$ cat src/rtl/dmem_arb_pkg.sv
// Shared definitions for dmem_arbiter: FSM states, memory operation codes and
// legality helpers (addr_aligned is used only when DMEM_ARB_ALIGN_CHECK_EN is defined).
package dmem_arb_pkg;

  typedef enum logic [1:0] {S_IDLE, S_ACCESS, S_RESP} arb_state_t;

  localparam logic [2:0] LD_OFF = 3'b000, LD_LW = 3'b001, LD_LH = 3'b010,
                         LD_LHU = 3'b011, LD_LB = 3'b100, LD_LBU = 3'b101;
  localparam logic [1:0] WR_NONE = 2'b00, WR_SW = 2'b01, WR_SH = 2'b10, WR_SB = 2'b11;

  // A transaction may load or store but not both; 110/111 load codes are undefined.
  function automatic logic op_legal(input logic [2:0] rd, input logic [1:0] wr);
    return (rd <= LD_LBU) && ((rd == LD_OFF) || (wr == WR_NONE));
  endfunction

  function automatic logic addr_aligned(input logic [2:0] rd, input logic [1:0] wr,
                                        input logic [1:0] lo);
    logic ok;
    ok = 1'b1;
    if (((rd == LD_LW) || (wr == WR_SW)) && (lo != 2'b00)) ok = 1'b0;
    if (((rd == LD_LH) || (rd == LD_LHU) || (wr == WR_SH)) && lo[0]) ok = 1'b0;
    return ok;
  endfunction

endpackage

$ cat src/rtl/dmem_arbiter_if.sv
// Bundle of the two requester ports and the data-memory port of dmem_arbiter.
// slave = arbiter side, master = requesters plus memory.
interface dmem_arbiter_if;
  logic        p0_req,    p1_req;
  logic [2:0]  p0_rd,     p1_rd;
  logic [1:0]  p0_wr,     p1_wr;
  logic [31:0] p0_addr,   p1_addr;
  logic [31:0] p0_wdata,  p1_wdata;
  logic        p0_gnt,    p1_gnt;
  logic        p0_rvalid, p1_rvalid;
  logic [31:0] p0_rdata,  p1_rdata;
  logic        p0_err,    p1_err;
  logic [2:0]  mem_read;
  logic [1:0]  mem_write;
  logic [31:0] mem_addr;
  logic [31:0] mem_wdata;
  logic [31:0] mem_rdata;

  modport slave (
    input  p0_req, p1_req, p0_rd, p1_rd, p0_wr, p1_wr,
           p0_addr, p1_addr, p0_wdata, p1_wdata, mem_rdata,
    output p0_gnt, p1_gnt, p0_rvalid, p1_rvalid, p0_rdata, p1_rdata,
           p0_err, p1_err, mem_read, mem_write, mem_addr, mem_wdata
  );

  modport master (
    output p0_req, p1_req, p0_rd, p1_rd, p0_wr, p1_wr,
           p0_addr, p1_addr, p0_wdata, p1_wdata, mem_rdata,
    input  p0_gnt, p1_gnt, p0_rvalid, p1_rvalid, p0_rdata, p1_rdata,
           p0_err, p1_err, mem_read, mem_write, mem_addr, mem_wdata
  );
endinterface

$ cat src/rtl/dmem_arb_rr.sv
// Two-way round-robin picker: a lone requester wins, a conflict goes to the
// port that was not granted last.
module dmem_arb_rr (
  input  logic [1:0] req,
  input  logic       last_grant,
  output logic       winner
);
  assign winner = (&req) ? ~last_grant : req[1];
endmodule

$ cat src/rtl/dmem_arbiter.sv
// Shares the data memory's single load/store port between two masters.
// Optional DMEM_ARB_ALIGN_CHECK_EN rejects misaligned word/half accesses.
module dmem_arbiter
  import dmem_arb_pkg::*;
(
  input logic           clk,
  input logic           rst,
  dmem_arbiter_if.slave bus
);

  arb_state_t  state_reg, state_next;
  logic        last_grant_reg, last_grant_next;
  logic        port_reg, winner;
  logic [2:0]  rd_reg;
  logic [1:0]  wr_reg;
  logic [31:0] addr_reg, wdata_reg, rdata_reg;
  logic        legal_reg, legal_next;
  logic        latch_en, capture_en;
  logic [1:0]  req, gnt_c, rvalid_c;
  logic [2:0]  mem_read_c;
  logic [1:0]  mem_write_c;
  logic [2:0]  rd_in    [2];
  logic [1:0]  wr_in    [2];
  logic [31:0] addr_in  [2];
  logic [31:0] wdata_in [2];

  assign req         = {bus.p1_req, bus.p0_req};
  assign rd_in[0]    = bus.p0_rd;
  assign rd_in[1]    = bus.p1_rd;
  assign wr_in[0]    = bus.p0_wr;
  assign wr_in[1]    = bus.p1_wr;
  assign addr_in[0]  = bus.p0_addr;
  assign addr_in[1]  = bus.p1_addr;
  assign wdata_in[0] = bus.p0_wdata;
  assign wdata_in[1] = bus.p1_wdata;

  dmem_arb_rr u_rr (
    .req        (req),
    .last_grant (last_grant_reg),
    .winner     (winner)
  );

`ifdef DMEM_ARB_ALIGN_CHECK_EN
  assign legal_next = op_legal(rd_in[winner], wr_in[winner]) &&
                      addr_aligned(rd_in[winner], wr_in[winner], addr_in[winner][1:0]);
`else
  assign legal_next = op_legal(rd_in[winner], wr_in[winner]);
`endif

  always_ff @(posedge clk or negedge rst) begin
    if (!rst) begin
      state_reg      <= S_IDLE;
      last_grant_reg <= 1'b1;
    end else begin
      state_reg      <= state_next;
      last_grant_reg <= last_grant_next;
    end
  end

  always_comb begin
    state_next      = state_reg;
    last_grant_next = last_grant_reg;
    latch_en        = 1'b0;
    capture_en      = 1'b0;
    gnt_c           = 2'b00;
    rvalid_c        = 2'b00;
    mem_read_c      = LD_OFF;
    mem_write_c     = WR_NONE;
    case (state_reg)
      S_IDLE: begin
        if (|req) begin
          latch_en   = 1'b1;
          state_next = S_ACCESS;
        end
      end
      S_ACCESS: begin
        gnt_c[port_reg] = 1'b1;
        capture_en      = 1'b1;
        // Illegal requests still occupy a slot but never touch memory.
        if (legal_reg) begin
          mem_read_c  = rd_reg;
          mem_write_c = wr_reg;
        end
        state_next = S_RESP;
      end
      S_RESP: begin
        rvalid_c[port_reg] = 1'b1;
        last_grant_next    = port_reg;
        state_next         = S_IDLE;
      end
      default: state_next = S_IDLE;
    endcase
  end

  always_ff @(posedge clk or negedge rst) begin
    if (!rst) begin
      port_reg  <= 1'b0;
      rd_reg    <= LD_OFF;
      wr_reg    <= WR_NONE;
      addr_reg  <= '0;
      wdata_reg <= '0;
      legal_reg <= 1'b0;
      rdata_reg <= '0;
    end else begin
      if (latch_en) begin
        port_reg  <= winner;
        rd_reg    <= rd_in[winner];
        wr_reg    <= wr_in[winner];
        addr_reg  <= addr_in[winner];
        wdata_reg <= wdata_in[winner];
        legal_reg <= legal_next;
      end
      if (capture_en) begin
        rdata_reg <= (legal_reg && (rd_reg != LD_OFF)) ? bus.mem_rdata : '0;
      end
    end
  end

  assign bus.p0_gnt    = gnt_c[0];
  assign bus.p1_gnt    = gnt_c[1];
  assign bus.p0_rvalid = rvalid_c[0];
  assign bus.p1_rvalid = rvalid_c[1];
  assign bus.p0_rdata  = rvalid_c[0] ? rdata_reg : '0;
  assign bus.p1_rdata  = rvalid_c[1] ? rdata_reg : '0;
  assign bus.p0_err    = rvalid_c[0] & ~legal_reg;
  assign bus.p1_err    = rvalid_c[1] & ~legal_reg;
  assign bus.mem_read  = mem_read_c;
  assign bus.mem_write = mem_write_c;
  assign bus.mem_addr  = addr_reg;
  assign bus.mem_wdata = wdata_reg;

endmodule

$ cat src/flat_wrapper.sv
// flat-port wrapper written by rule: the top's interface ports become plain ports
module dmem_arbiter_flat import dmem_arb_pkg::*;
  (clk, rst, bus_p0_req, bus_p1_req, bus_p0_rd, bus_p1_rd, bus_p0_wr, bus_p1_wr, bus_p0_addr, bus_p1_addr, bus_p0_wdata, bus_p1_wdata, bus_mem_rdata, bus_p0_gnt, bus_p1_gnt, bus_p0_rvalid, bus_p1_rvalid, bus_p0_rdata, bus_p1_rdata, bus_p0_err, bus_p1_err, bus_mem_read, bus_mem_write, bus_mem_addr, bus_mem_wdata);
  dmem_arbiter_if bus_i ();
  input logic clk;
  input logic rst;
  input wire logic [$bits(bus_i.p0_req)-1:0] bus_p0_req;
  input wire logic [$bits(bus_i.p1_req)-1:0] bus_p1_req;
  input wire logic [$bits(bus_i.p0_rd)-1:0] bus_p0_rd;
  input wire logic [$bits(bus_i.p1_rd)-1:0] bus_p1_rd;
  input wire logic [$bits(bus_i.p0_wr)-1:0] bus_p0_wr;
  input wire logic [$bits(bus_i.p1_wr)-1:0] bus_p1_wr;
  input wire logic [$bits(bus_i.p0_addr)-1:0] bus_p0_addr;
  input wire logic [$bits(bus_i.p1_addr)-1:0] bus_p1_addr;
  input wire logic [$bits(bus_i.p0_wdata)-1:0] bus_p0_wdata;
  input wire logic [$bits(bus_i.p1_wdata)-1:0] bus_p1_wdata;
  input wire logic [$bits(bus_i.mem_rdata)-1:0] bus_mem_rdata;
  output wire logic [$bits(bus_i.p0_gnt)-1:0] bus_p0_gnt;
  output wire logic [$bits(bus_i.p1_gnt)-1:0] bus_p1_gnt;
  output wire logic [$bits(bus_i.p0_rvalid)-1:0] bus_p0_rvalid;
  output wire logic [$bits(bus_i.p1_rvalid)-1:0] bus_p1_rvalid;
  output wire logic [$bits(bus_i.p0_rdata)-1:0] bus_p0_rdata;
  output wire logic [$bits(bus_i.p1_rdata)-1:0] bus_p1_rdata;
  output wire logic [$bits(bus_i.p0_err)-1:0] bus_p0_err;
  output wire logic [$bits(bus_i.p1_err)-1:0] bus_p1_err;
  output wire logic [$bits(bus_i.mem_read)-1:0] bus_mem_read;
  output wire logic [$bits(bus_i.mem_write)-1:0] bus_mem_write;
  output wire logic [$bits(bus_i.mem_addr)-1:0] bus_mem_addr;
  output wire logic [$bits(bus_i.mem_wdata)-1:0] bus_mem_wdata;
  assign bus_i.p0_req = bus_p0_req;
  assign bus_i.p1_req = bus_p1_req;
  assign bus_i.p0_rd = bus_p0_rd;
  assign bus_i.p1_rd = bus_p1_rd;
  assign bus_i.p0_wr = bus_p0_wr;
  assign bus_i.p1_wr = bus_p1_wr;
  assign bus_i.p0_addr = bus_p0_addr;
  assign bus_i.p1_addr = bus_p1_addr;
  assign bus_i.p0_wdata = bus_p0_wdata;
  assign bus_i.p1_wdata = bus_p1_wdata;
  assign bus_i.mem_rdata = bus_mem_rdata;
  assign bus_p0_gnt = bus_i.p0_gnt;
  assign bus_p1_gnt = bus_i.p1_gnt;
  assign bus_p0_rvalid = bus_i.p0_rvalid;
  assign bus_p1_rvalid = bus_i.p1_rvalid;
  assign bus_p0_rdata = bus_i.p0_rdata;
  assign bus_p1_rdata = bus_i.p1_rdata;
  assign bus_p0_err = bus_i.p0_err;
  assign bus_p1_err = bus_i.p1_err;
  assign bus_mem_read = bus_i.mem_read;
  assign bus_mem_write = bus_i.mem_write;
  assign bus_mem_addr = bus_i.mem_addr;
  assign bus_mem_wdata = bus_i.mem_wdata;
  dmem_arbiter u_core (.clk(clk), .rst(rst), .bus(bus_i));
endmodule
$ cat config.mk
export PLATFORM = asap7
export DESIGN_NAME = dmem_arbiter_flat
export DESIGN_NICKNAME = d
export VERILOG_FILES = /design/src/rtl/dmem_arb_pkg.sv /design/src/rtl/dmem_arbiter_if.sv /design/src/rtl/dmem_arb_rr.sv /design/src/rtl/dmem_arbiter.sv /design/src/flat_wrapper.sv
export SDC_FILE = /design/constraint.sdc
export NUM_CORES = 1
export LEC_CHECK = 0
export ABC_AREA = 0
export ABC_CLOCK_PERIOD_IN_PS = 290
export BUFFER_PORTS_ARGS = -buffer_cell BUFx2_ASAP7_75t_R
export CORE_UTILIZATION = 48
export CORNER = BC
export DETAILED_ROUTE_END_ITERATION = 6
export PLACE_DENSITY = 0.81
export SYNTH_ARGS = -nofsm -noshare
export SYNTH_HDL_FRONTEND = slang
export SYNTH_SLANG_ARGS = --single-unit
$ cat constraint.sdc
# times in ps, capacitances in fF
create_clock -name clk -period 290 [get_ports clk]
set_clock_uncertainty 10 [all_clocks]
set_input_delay 14.5 -clock clk [delete_from_list [all_inputs] [get_ports clk]]
set_output_delay 14.5 -clock clk [all_outputs]
set_load 2 [all_outputs]
==> results.tsv, run 1 <==
stage	metric	value	unit
layout	nets	1495	
clock_tree	clk slew on worst S/H paths	23	ps
clock_tree	clk root buf	BUFx4	
critical_path	Critical path buffers and inverters	3	
timing	setup violators final	0	
clock_tree	H-tree Lvls	3	
critical_path	peak fanout along the critical path	22	
critical_path	CP delay by family, top	simple AND/OR/NAND/NOR gates	
grt	largest net degree at the start of global routing	73	
layout	leading cell type in the layout, fill and taps excluded	BUFx2	
timing	Slew Limit Fails	0	
clock_tree	worst-skew pair later-pin latency	49	ps
layout	fill cell count	767	
logic_synthesis	Cells after Synth	654	
clock_tree	CTS max path bufs	2	
critical_path	R2R Setup Slk	23	ps
die	number of top-level pins	313	
layout	Layout Cells excl Fill	1424	
die	total die area	236	sq um
critical_path	worst path cell trace	INVx1, AND3x1, BUFx6f, AND2x2, BUFx2	
critical_path	worst path required time	266	ps
die	row cnt	49	
clock_tree	CTS sink cnt	106	
timing	Slew Limit Headroom	0.544	
critical_path	crit start category	flop	
grt	first-pass GRT wire length	3960	microns
routing	DRC Markers	0	
placed_design	hpwl dp	1690	microns
critical_path	cells on worst reg2reg path	6	
status	outcome	finished, final reports clean	
critical_path	WP depth	5	
routing	via/cell ratio	6.00	
placed_design	GPL Wtd Cong	0.588	
critical_path	CP arrival	243	ps
logic_synthesis	Avg Inst Size Synth	0.131	sq um
grt	grt total ovfl	0	
timing	Setup TNS Final	0	ps
placed_design	placed insts	1139	
power	pwr/cell area	24400	nW/um^2
timing	Max Freq	3.73	GHz
power	Worst VDD drop	6.01	mV
routing	M2 wire length	794	microns
routing	M4 routed WL	417	microns
routing	vias post-DR	8542	
routing	Detailed Route WL	2650	microns
timing	unrepaired setup endpoints after global routing	no	
grt	gr usage total	0.132	
logic_synthesis	Yosys warnings	1	
critical_path	Max stage delay on crit path	60	ps
die	Initial Util	0.486	
routing	Pre-Repair DR Iteration Count	4	
clock_tree	CTS tree	built	
routing	DR WL M3	1270	microns
clock_tree	cts bufs inserted	9	
critical_path	CP endpoint kind	output port	
routing	WL/cell	1.86	microns
logic_synthesis	Synth Register Bits	106	
timing	final period utilization	0.924	
layout	most frequent cells in the layout	583 x BUFx2, 165 x AND2x2, 106 x DFFASRHQNx1, 106 x TIEHIx1, 104 x INVx1	
power	Leak	0.0750	uW
layout	Final Core Density	0.768	
grt	vias in the first global route	8239	
logic_synthesis	Unique masters post-synth	20	
critical_path	Slowest-stage cell, CP	DFFASRHQNx1	
layout	n_diodes	0	
logic_synthesis	Seq/Total Area, Yosys	0.468	
timing	Final Critical Period	268	ps
logic_synthesis	area of the mapped netlist	85.8	sq um
routing	post-route antenna net violation count	0	
die	Die W	15.4	microns
die	CORE AREA	176	sq um
timing	final hold viol count	0	
layout	share of layout cells above drive strength 1	0.638	
job	max-cap violations	0	
placed_design	DP Area	114	sq um
routing	initial DRC count	155	
critical_path	Setup Crit Path Kind	flop to output port	
layout	Area Growth Syn to Fin	57.8	%
min_path	Hold/Removal Path Class	input pin to flop	
timing	Slew @ Worst Pin	146	ps
layout	Final Cell Area	135	sq um
min_path	hold path depth	5	
die	Die H	15.4	microns
placed_design	number of port buffers	312	
==> through the flow <==
stage               power, uW  setup slack (ps)  hold slack (ps)
finish                   3310              22.0             1.08
global route             3410              11.8           -0.640
CTS                      3240              24.4            -5.44
detailed placement       2700              69.4             18.3
global placement         2680              71.9             18.0
floorplan                2300              97.4            -21.3
==> report_power, final <==
group | internal, uW | switching (uW)
clock | 107 | 183
combinational | 1020 | 897
sequential | 960 | 143
==> path summary, 6_finish.rpt <==
path,start,end
hold / removal,bus_mem_rdata[17],u_core.rdata_reg[17]
hold reg to reg,u_core.rd_reg[0],u_core.rd_reg[0]
setup reg to reg,u_core.last_grant_reg,u_core.bus.mem_addr[7]
min in group asynchronous,rst,u_core.bus.mem_wdata[12]
setup / recovery,u_core.state_reg[1],bus_p0_rdata[4]
max in group asynchronous,rst,u_core.bus.mem_addr[11]
==> Yosys cell counts <==
master | count | area [sq um]
AND2x2 | 165 | 14.4
AND3x1 | 5 | 0.437
AO21x1 | 3 | 0.262
AO22x1 | 33 | 4.33
AO32x1 | 1 | 0.117
AOI211x1 | 1 | 0.175
AOI21x1 | 6 | 0.700
BUFx2 | 38 | 2.77
BUFx3 | 3 | 0.262
BUFx6f | 1 | 0.146
DFFASRHQNx1 | 106 | 40.2
INVx1 | 104 | 4.55
INVx2 | 2 | 0.117
NAND2x1 | 5 | 0.437
NOR2x1 | 42 | 3.67
OA211x2 | 4 | 0.467
OA21x2 | 66 | 6.74
OAI21x1 | 2 | 0.233
OR3x1 | 66 | 5.77
TIEHIx1 | 1 | 0.0437
==> cells by family after synthesis <==
kind of cell    Yosys count  share of synthesized area
other cells               1                   0.000510
compound gates          116                      0.152
simple gates            283                      0.288
flops                   106                      0.468
buf+inv                 148                     0.0914
==> final cells by class <==
type,instances,area [sq um],share of cell area
Inverter,106,4.67,0.0344
Multi-Input combinational cell,399,37.8,0.279
Clock inverter,4,0.321,0.00237
Sequential cell,106,40.2,0.297
Timing Repair Buffer,593,43.8,0.323
Clock buffer,12,1.24,0.00915
Tap cell,98,2.86,0.0211
Tie cell,106,4.64,0.0342
==> tightest hold or removal path, delay by kind of cell <==
family | cells | cell delay (ps)
compound gates | 1 | 13
buf+inv | 4 | 47
==> repair_timing <==
item,4_1_cts,5_1_grt
resized for setup,0,0
setup endpoints to repair,0,0
hold buffers,232,37
endpoints found under the hold margin,143,26
setup buffers,0,0
==> layer usage <==
layer / global-route usage / part of all wire
M2: 0.269 / 0.30
M3: 0.265 / 0.48
M4: 0.0588 / 0.16
M5: 0.0556 / 0.064
M6: 0 / 0
M7: 0 / 0
Power figures use the tool's default switching activity.
==> inputs of run 2 (changes only) <==
--- a/constraint.sdc
+++ b/constraint.sdc
@@ -4,3 +4,3 @@
 set_input_delay 14.5 -clock clk [delete_from_list [all_inputs] [get_ports clk]]
 set_output_delay 14.5 -clock clk [all_outputs]
-set_load 2 [all_outputs]
+set_load 10 [all_outputs]
==> run 2 against run 1 <==
  * Die area stayed put
  * Routed wire length is 3.0% lower
  * Global-route usage is 0.36 points lower
  * Largest cell class unchanged
  * Total power is 19% higher
  * Sequential power hardly changed
  * Final area is 0.27% lower
  * Hold slack better by 1.0 ps
  * Flip-flop and latch count stayed put
==> results.tsv, run 2 (same netlist as run 1, synthesis figures left out) <==
stage	metric	value	unit
timing	Slew Limit Fails	0	
clock_tree	CTS max path bufs	2	
die	total die area	236	sq um
routing	via/cell ratio	5.97	
timing	Slew Limit Headroom	0.378	
clock_tree	H-tree Lvls	3	
layout	fill cell count	790	
routing	initial DRC count	172	
power	Clock power frac	0.073	
clock_tree	cts bufs inserted	9	
clock_tree	clk root buf	BUFx4	
critical_path	CP arrival	252	ps
routing	Pre-Repair DR Iteration Count	4	
timing	Final Worst Setup Slack	13.2	ps
power	switching share of total power	0.465	
critical_path	Slowest-stage cell, CP	DFFASRHQNx1	
clock_tree	worst-skew pair later-pin latency	49	ps
grt	gr usage total	0.128	
placed_design	hpwl dp	1710	microns
routing	vias post-DR	8457	
critical_path	CP endpoint kind	output port	
die	CORE AREA	176	sq um
layout	Layout Cells excl Fill	1417	
routing	WL/cell	1.82	microns
min_path	Hold/Removal Path Class	input pin to flop	
die	Die H	15.4	microns
status	outcome	finished, final reports clean	
grt	vias in the first global route	8049	
placed_design	GPL Wtd Cong	0.588	
routing	post-route antenna net violation count	0	
power	pwr/cell area	29200	nW/um^2
layout	nets	1490	
die	row cnt	49	
clock_tree	Resize count post-CTS	0	
placed_design	placed insts	1139	
critical_path	worst path required time	266	ps
power	Reg power frac	0.279	
layout	most frequent cells in the layout	577 x BUFx2, 165 x AND2x2, 106 x DFFASRHQNx1, 106 x TIEHIx1, 104 x INVx1	
critical_path	Max stage delay on crit path	59	ps
power	internal power	2110	uW
layout	n_diodes	0	
die	Die W	15.4	microns
clock_tree	clk slew on worst S/H paths	21	ps
clock_tree	post-CTS setup buffer count	0	
clock_tree	CTS sink cnt	106	
grt	first-pass GRT wire length	3850	microns
critical_path	crit start category	flop	
placed_design	number of port buffers	312	
die	Initial Util	0.486	
layout	share of layout cells above drive strength 1	0.636	
clock_tree	# hold bufs at CTS	232	
layout	leading cell type in the layout, fill and taps excluded	BUFx2	
job	max-cap violations	0	
critical_path	Setup Crit Path Kind	flop to output port	
critical_path	peak fanout along the critical path	22	
critical_path	R2R Setup Slk	32	ps
layout	Final Core Density	0.766	
grt	largest net degree at the start of global routing	73	
power	Leak	0.0751	uW
timing	Max Freq	3.61	GHz
layout	Area Growth Syn to Fin	57.4	%
die	number of top-level pins	313	
clock_tree	CTS tree	built	
grt	grt total ovfl	0	
timing	Final Critical Period	277	ps
power	Worst VDD drop	8.96	mV
critical_path	worst path cell trace	INVx1, AND3x1, BUFx6f, AND2x2, BUFx2	
timing	Setup TNS Final	0	ps
timing	final hold viol count	0	
timing	final period utilization	0.955	
power	switching power	1840	uW
routing	DRC Markers	0	
placed_design	Place WS	64.5	ps
timing	unrepaired setup endpoints after global routing	no	
timing	setup violators final	0	
power	Logic pwr share	0.648	
routing	Detailed Route WL	2570	microns
timing	Slew @ Worst Pin	199	ps
==> run 2: changes by cell type in the layout (fill, tap and decap cells not counted) <==
cell and delta:
INVx4 -1, BUFx6f +1, BUFx8 +1, INVx3 -1, BUFx3 -1, BUFx2 -6
==> run 2: worst paths after layout <==
kind | from | end | depth (start not counted)
worst max-delay path | u_core.state_reg[1] | bus_p0_rdata[5] | 5
worst min-delay path | bus_mem_rdata[5] | u_core.rdata_reg[5] | 5
worst max register to register | u_core.state_reg[1] | u_core.bus.mem_addr[9] | 6
worst min register to register | u_core.rd_reg[2] | u_core.rd_reg[2] | 1
max in group asynchronous | rst | u_core.bus.mem_wdata[27] | 5
min in group asynchronous | rst | u_core.last_grant_reg | 5
==> run 2: critical path, delay by kind of cell, from the launching register on <==
family / cells / cell delay (ps)
DFF: 1 / 59
buffers and inverters: 3 / 68
and+or+nand+nor: 2 / 68
==> run 2: cell type report <==
| class | count | area (sq um) | area share |
|---|---|---|---|
| Tap cell | 98 | 2.86 | 0.0211 |
| Timing Repair Buffer | 588 | 43.5 | 0.322 |
| Sequential cell | 106 | 40.2 | 0.297 |
| Inverter | 106 | 4.67 | 0.0345 |
| Clock inverter | 2 | 0.160 | 0.00119 |
| Tie cell | 106 | 4.64 | 0.0343 |
| Clock buffer | 12 | 1.34 | 0.00993 |
| Multi-Input combinational cell | 399 | 37.8 | 0.280 |
==> run 2: per-layer routing <==
layer	part of all wire	wire (microns)	GRT usage
M2	0.31	792	0.262
M3	0.47	1220	0.255
M4	0.15	375	0.0557
M5	0.073	188	0.0592
M6	0	0	0
M7	0	0	0
==> run 2: power groups by stage <==
stage	Clock [uW]	Combinational [uW]	Sequential, uW
after global placement	0	2220	1120
after global routing	303	2630	1120
after floorplan	0	1830	1100
after CTS	289	2500	1100
final	287	2560	1100
after detailed placement	0	2220	1120
==> run 2: through the flow <==
| step | hold WS [ps] | instance area (sq um) | power, uW |
|---|---|---|---|
| after global routing | 0.111 | 135 | 4050 |
| final | 2.13 | 135 | 3950 |
| after detailed placement | 18.3 | 114 | 3340 |
| after global placement | 18.0 | 114 | 3340 |
| after floorplan | -21.3 | 90.4 | 2930 |
| after CTS | -4.82 | 133 | 3890 |
==> inputs of run 3 (changes only) <==
Settings changed: ABC_CLOCK_PERIOD_IN_PS 290 to 320.
Clock period 290 ps to 320 ps, I/O delays scaled along.
==> run 3 against run 2 <==
  * Routed wire length increased by 0.82%
  * Critical path depth unchanged
  * Final area decreased by 0.52%
  * Hold slack got worse by 1.9 ps
  * Final cell count decreased by 0.78%
  * Register-to-register slack improved by 39 ps
  * Via count increased by 0.47%
  * First-iteration DRC count increased by 7.0%
==> results.tsv, run 3 (same netlist as run 1, synthesis figures left out) <==
stage	metric	value	unit
die	Die H	15.4	microns
clock_tree	CTS sink cnt	106	
critical_path	CP arrival	263	ps
critical_path	crit start category	flop	
clock_tree	H-tree Lvls	3	
clock_tree	post-CTS setup buffer count	0	
min_path	Hold/Removal Path Class	input pin to flop	
timing	final period utilization	0.903	
min_path	Hold Startpoint	bus_p0_req	
timing	final hold viol count	0	
grt	first-pass GRT wire length	3930	microns
clock_tree	clk root buf	BUFx4	
critical_path	cells on worst reg2reg path	6	
grt	vias in the first global route	8265	
layout	Layout Cells excl Fill	1406	
die	total die area	236	sq um
critical_path	FF-to-FF End	u_core.bus.mem_addr[10]	
timing	Final Worst Setup Slack	31.0	ps
timing	Final Critical Period	289	ps
layout	leading cell type in the layout, fill and taps excluded	BUFx2	
grt	largest net degree at the start of global routing	73	
placed_design	number of port buffers	312	
routing	post-route antenna net violation count	0	
layout	area occupied by registers	40.2	sq um
layout	Area Growth Syn to Fin	56.6	%
clock_tree	worst-skew pair later-pin latency	50	ps
min_path	hold path depth	3	
layout	n_diodes	0	
die	Initial Util	0.486	
layout	share of layout cells above drive strength 1	0.633	
routing	initial DRC count	184	
layout	nets	1479	
placed_design	Place WS	91.4	ps
power	pwr/cell area	26700	nW/um^2
routing	DRC Markers	0	
clock_tree	Resize count post-CTS	0	
timing	Setup TNS Final	0	ps
layout	multi-input logic area	37.8	sq um
clock_tree	CTS tree	built	
power	Leak	0.0745	uW
timing	Slew Limit Fails	0	
timing	unrepaired setup endpoints after global routing	no	
critical_path	Setup Crit Path Kind	flop to output port	
grt	grt total ovfl	0	
clock_tree	# hold bufs at CTS	232	
placed_design	placed insts	1137	
timing	setup violators final	0	
clock_tree	clk slew on worst S/H paths	20	ps
critical_path	R2R Path Start	u_core.last_grant_reg	
routing	via/cell ratio	6.04	
grt	gr usage total	0.131	
critical_path	R2R Setup Slk	71	ps
timing	Max Freq	3.46	GHz
power	Worst VDD drop	6.89	mV
routing	vias post-DR	8497	
timing	Slew Limit Headroom	0.572	
routing	Pre-Repair DR Iteration Count	4	
timing	Slew @ Worst Pin	137	ps
layout	fill cell count	797	
layout	most frequent cells in the layout	567 x BUFx2, 165 x AND2x2, 106 x DFFASRHQNx1, 106 x TIEHIx1, 104 x INVx1	
critical_path	CP endpoint kind	output port	
routing	Detailed Route WL	2600	microns
critical_path	worst path required time	294	ps
min_path	worst hold path endpoint	u_core.state_reg[0]	
placed_design	GPL Wtd Cong	0.595	
status	outcome	finished, final reports clean	
die	Die W	15.4	microns
die	CORE AREA	176	sq um
placed_design	hpwl dp	1710	microns
clock_tree	cts bufs inserted	9	
job	max-cap violations	0	
clock_tree	CTS max path bufs	2	
die	number of top-level pins	313	
routing	WL/cell	1.85	microns
critical_path	peak fanout along the critical path	24	
die	row cnt	49	
## run 3: cell types whose count changed in the layout (fill, tap and decap cells not counted)
cell and change:
BUFx2 -10, BUFx3 +1, BUFx12 +2, BUFx6f -3, INVx4 -1
## run 3: worst max path at each step
stage,to,slack (ps),start
finish,bus_p1_rdata[2],31,u_core.state_reg[0]
global route,bus_p1_rdata[2],24,u_core.state_reg[0]
CTS,bus_p1_rdata[7],35,u_core.state_reg[0]
detailed placement,bus_p1_rdata[7],91,u_core.state_reg[0]
global placement,bus_p0_rdata[6],95,u_core.state_reg[1]
floorplan,bus_p1_rdata[10],122,u_core.state_reg[0]
## run 3: layer usage
layer  part of all wire  wire length, microns  global-route usage
M6                    0                     0                   0
M4                 0.16                   408              0.0607
M2                 0.29                   765               0.260
M3                 0.47                  1230               0.263
M7                    0                     0                   0
M5                0.073                   189              0.0625
## run 3: layout make-up
cell class	count	share of cell area
flip-flops and latches	106	0.299
clock inverters	1	0.000542
multi-input cells	399	0.281
well taps	98	0.0213
repair buffers	577	0.316
inverters	106	0.0347
tie cells	106	0.0345
clock buffers	13	0.0129
## run 3: worst max-delay path, cell delays in order (launching register included)
cell         delay [ps]
DFFASRHQNx1          50
INVx1                19
OR3x1                57
BUFx6f               35
NOR2x1               12
BUFx2                28
## run 3: through the flow
step                cell area (sq um)  hold slack (ps)  utilization  power (uW)
floorplan                        90.4            -19.8            -        2660
finish                            134            0.223        0.762        3600
CTS                               133            -3.97        0.752        3560
global route                      134          0.00752        0.762        3690
detailed placement                114             19.7        0.646        3030
global placement                  114             19.5        0.646        3010
## run 3: power breakdown
part	internal [uW]	switching, uW	total, uW
Combinational	921	1380	2300
Clock	139	159	298
Sequential	870	129	999
Total	1930	1660	3600
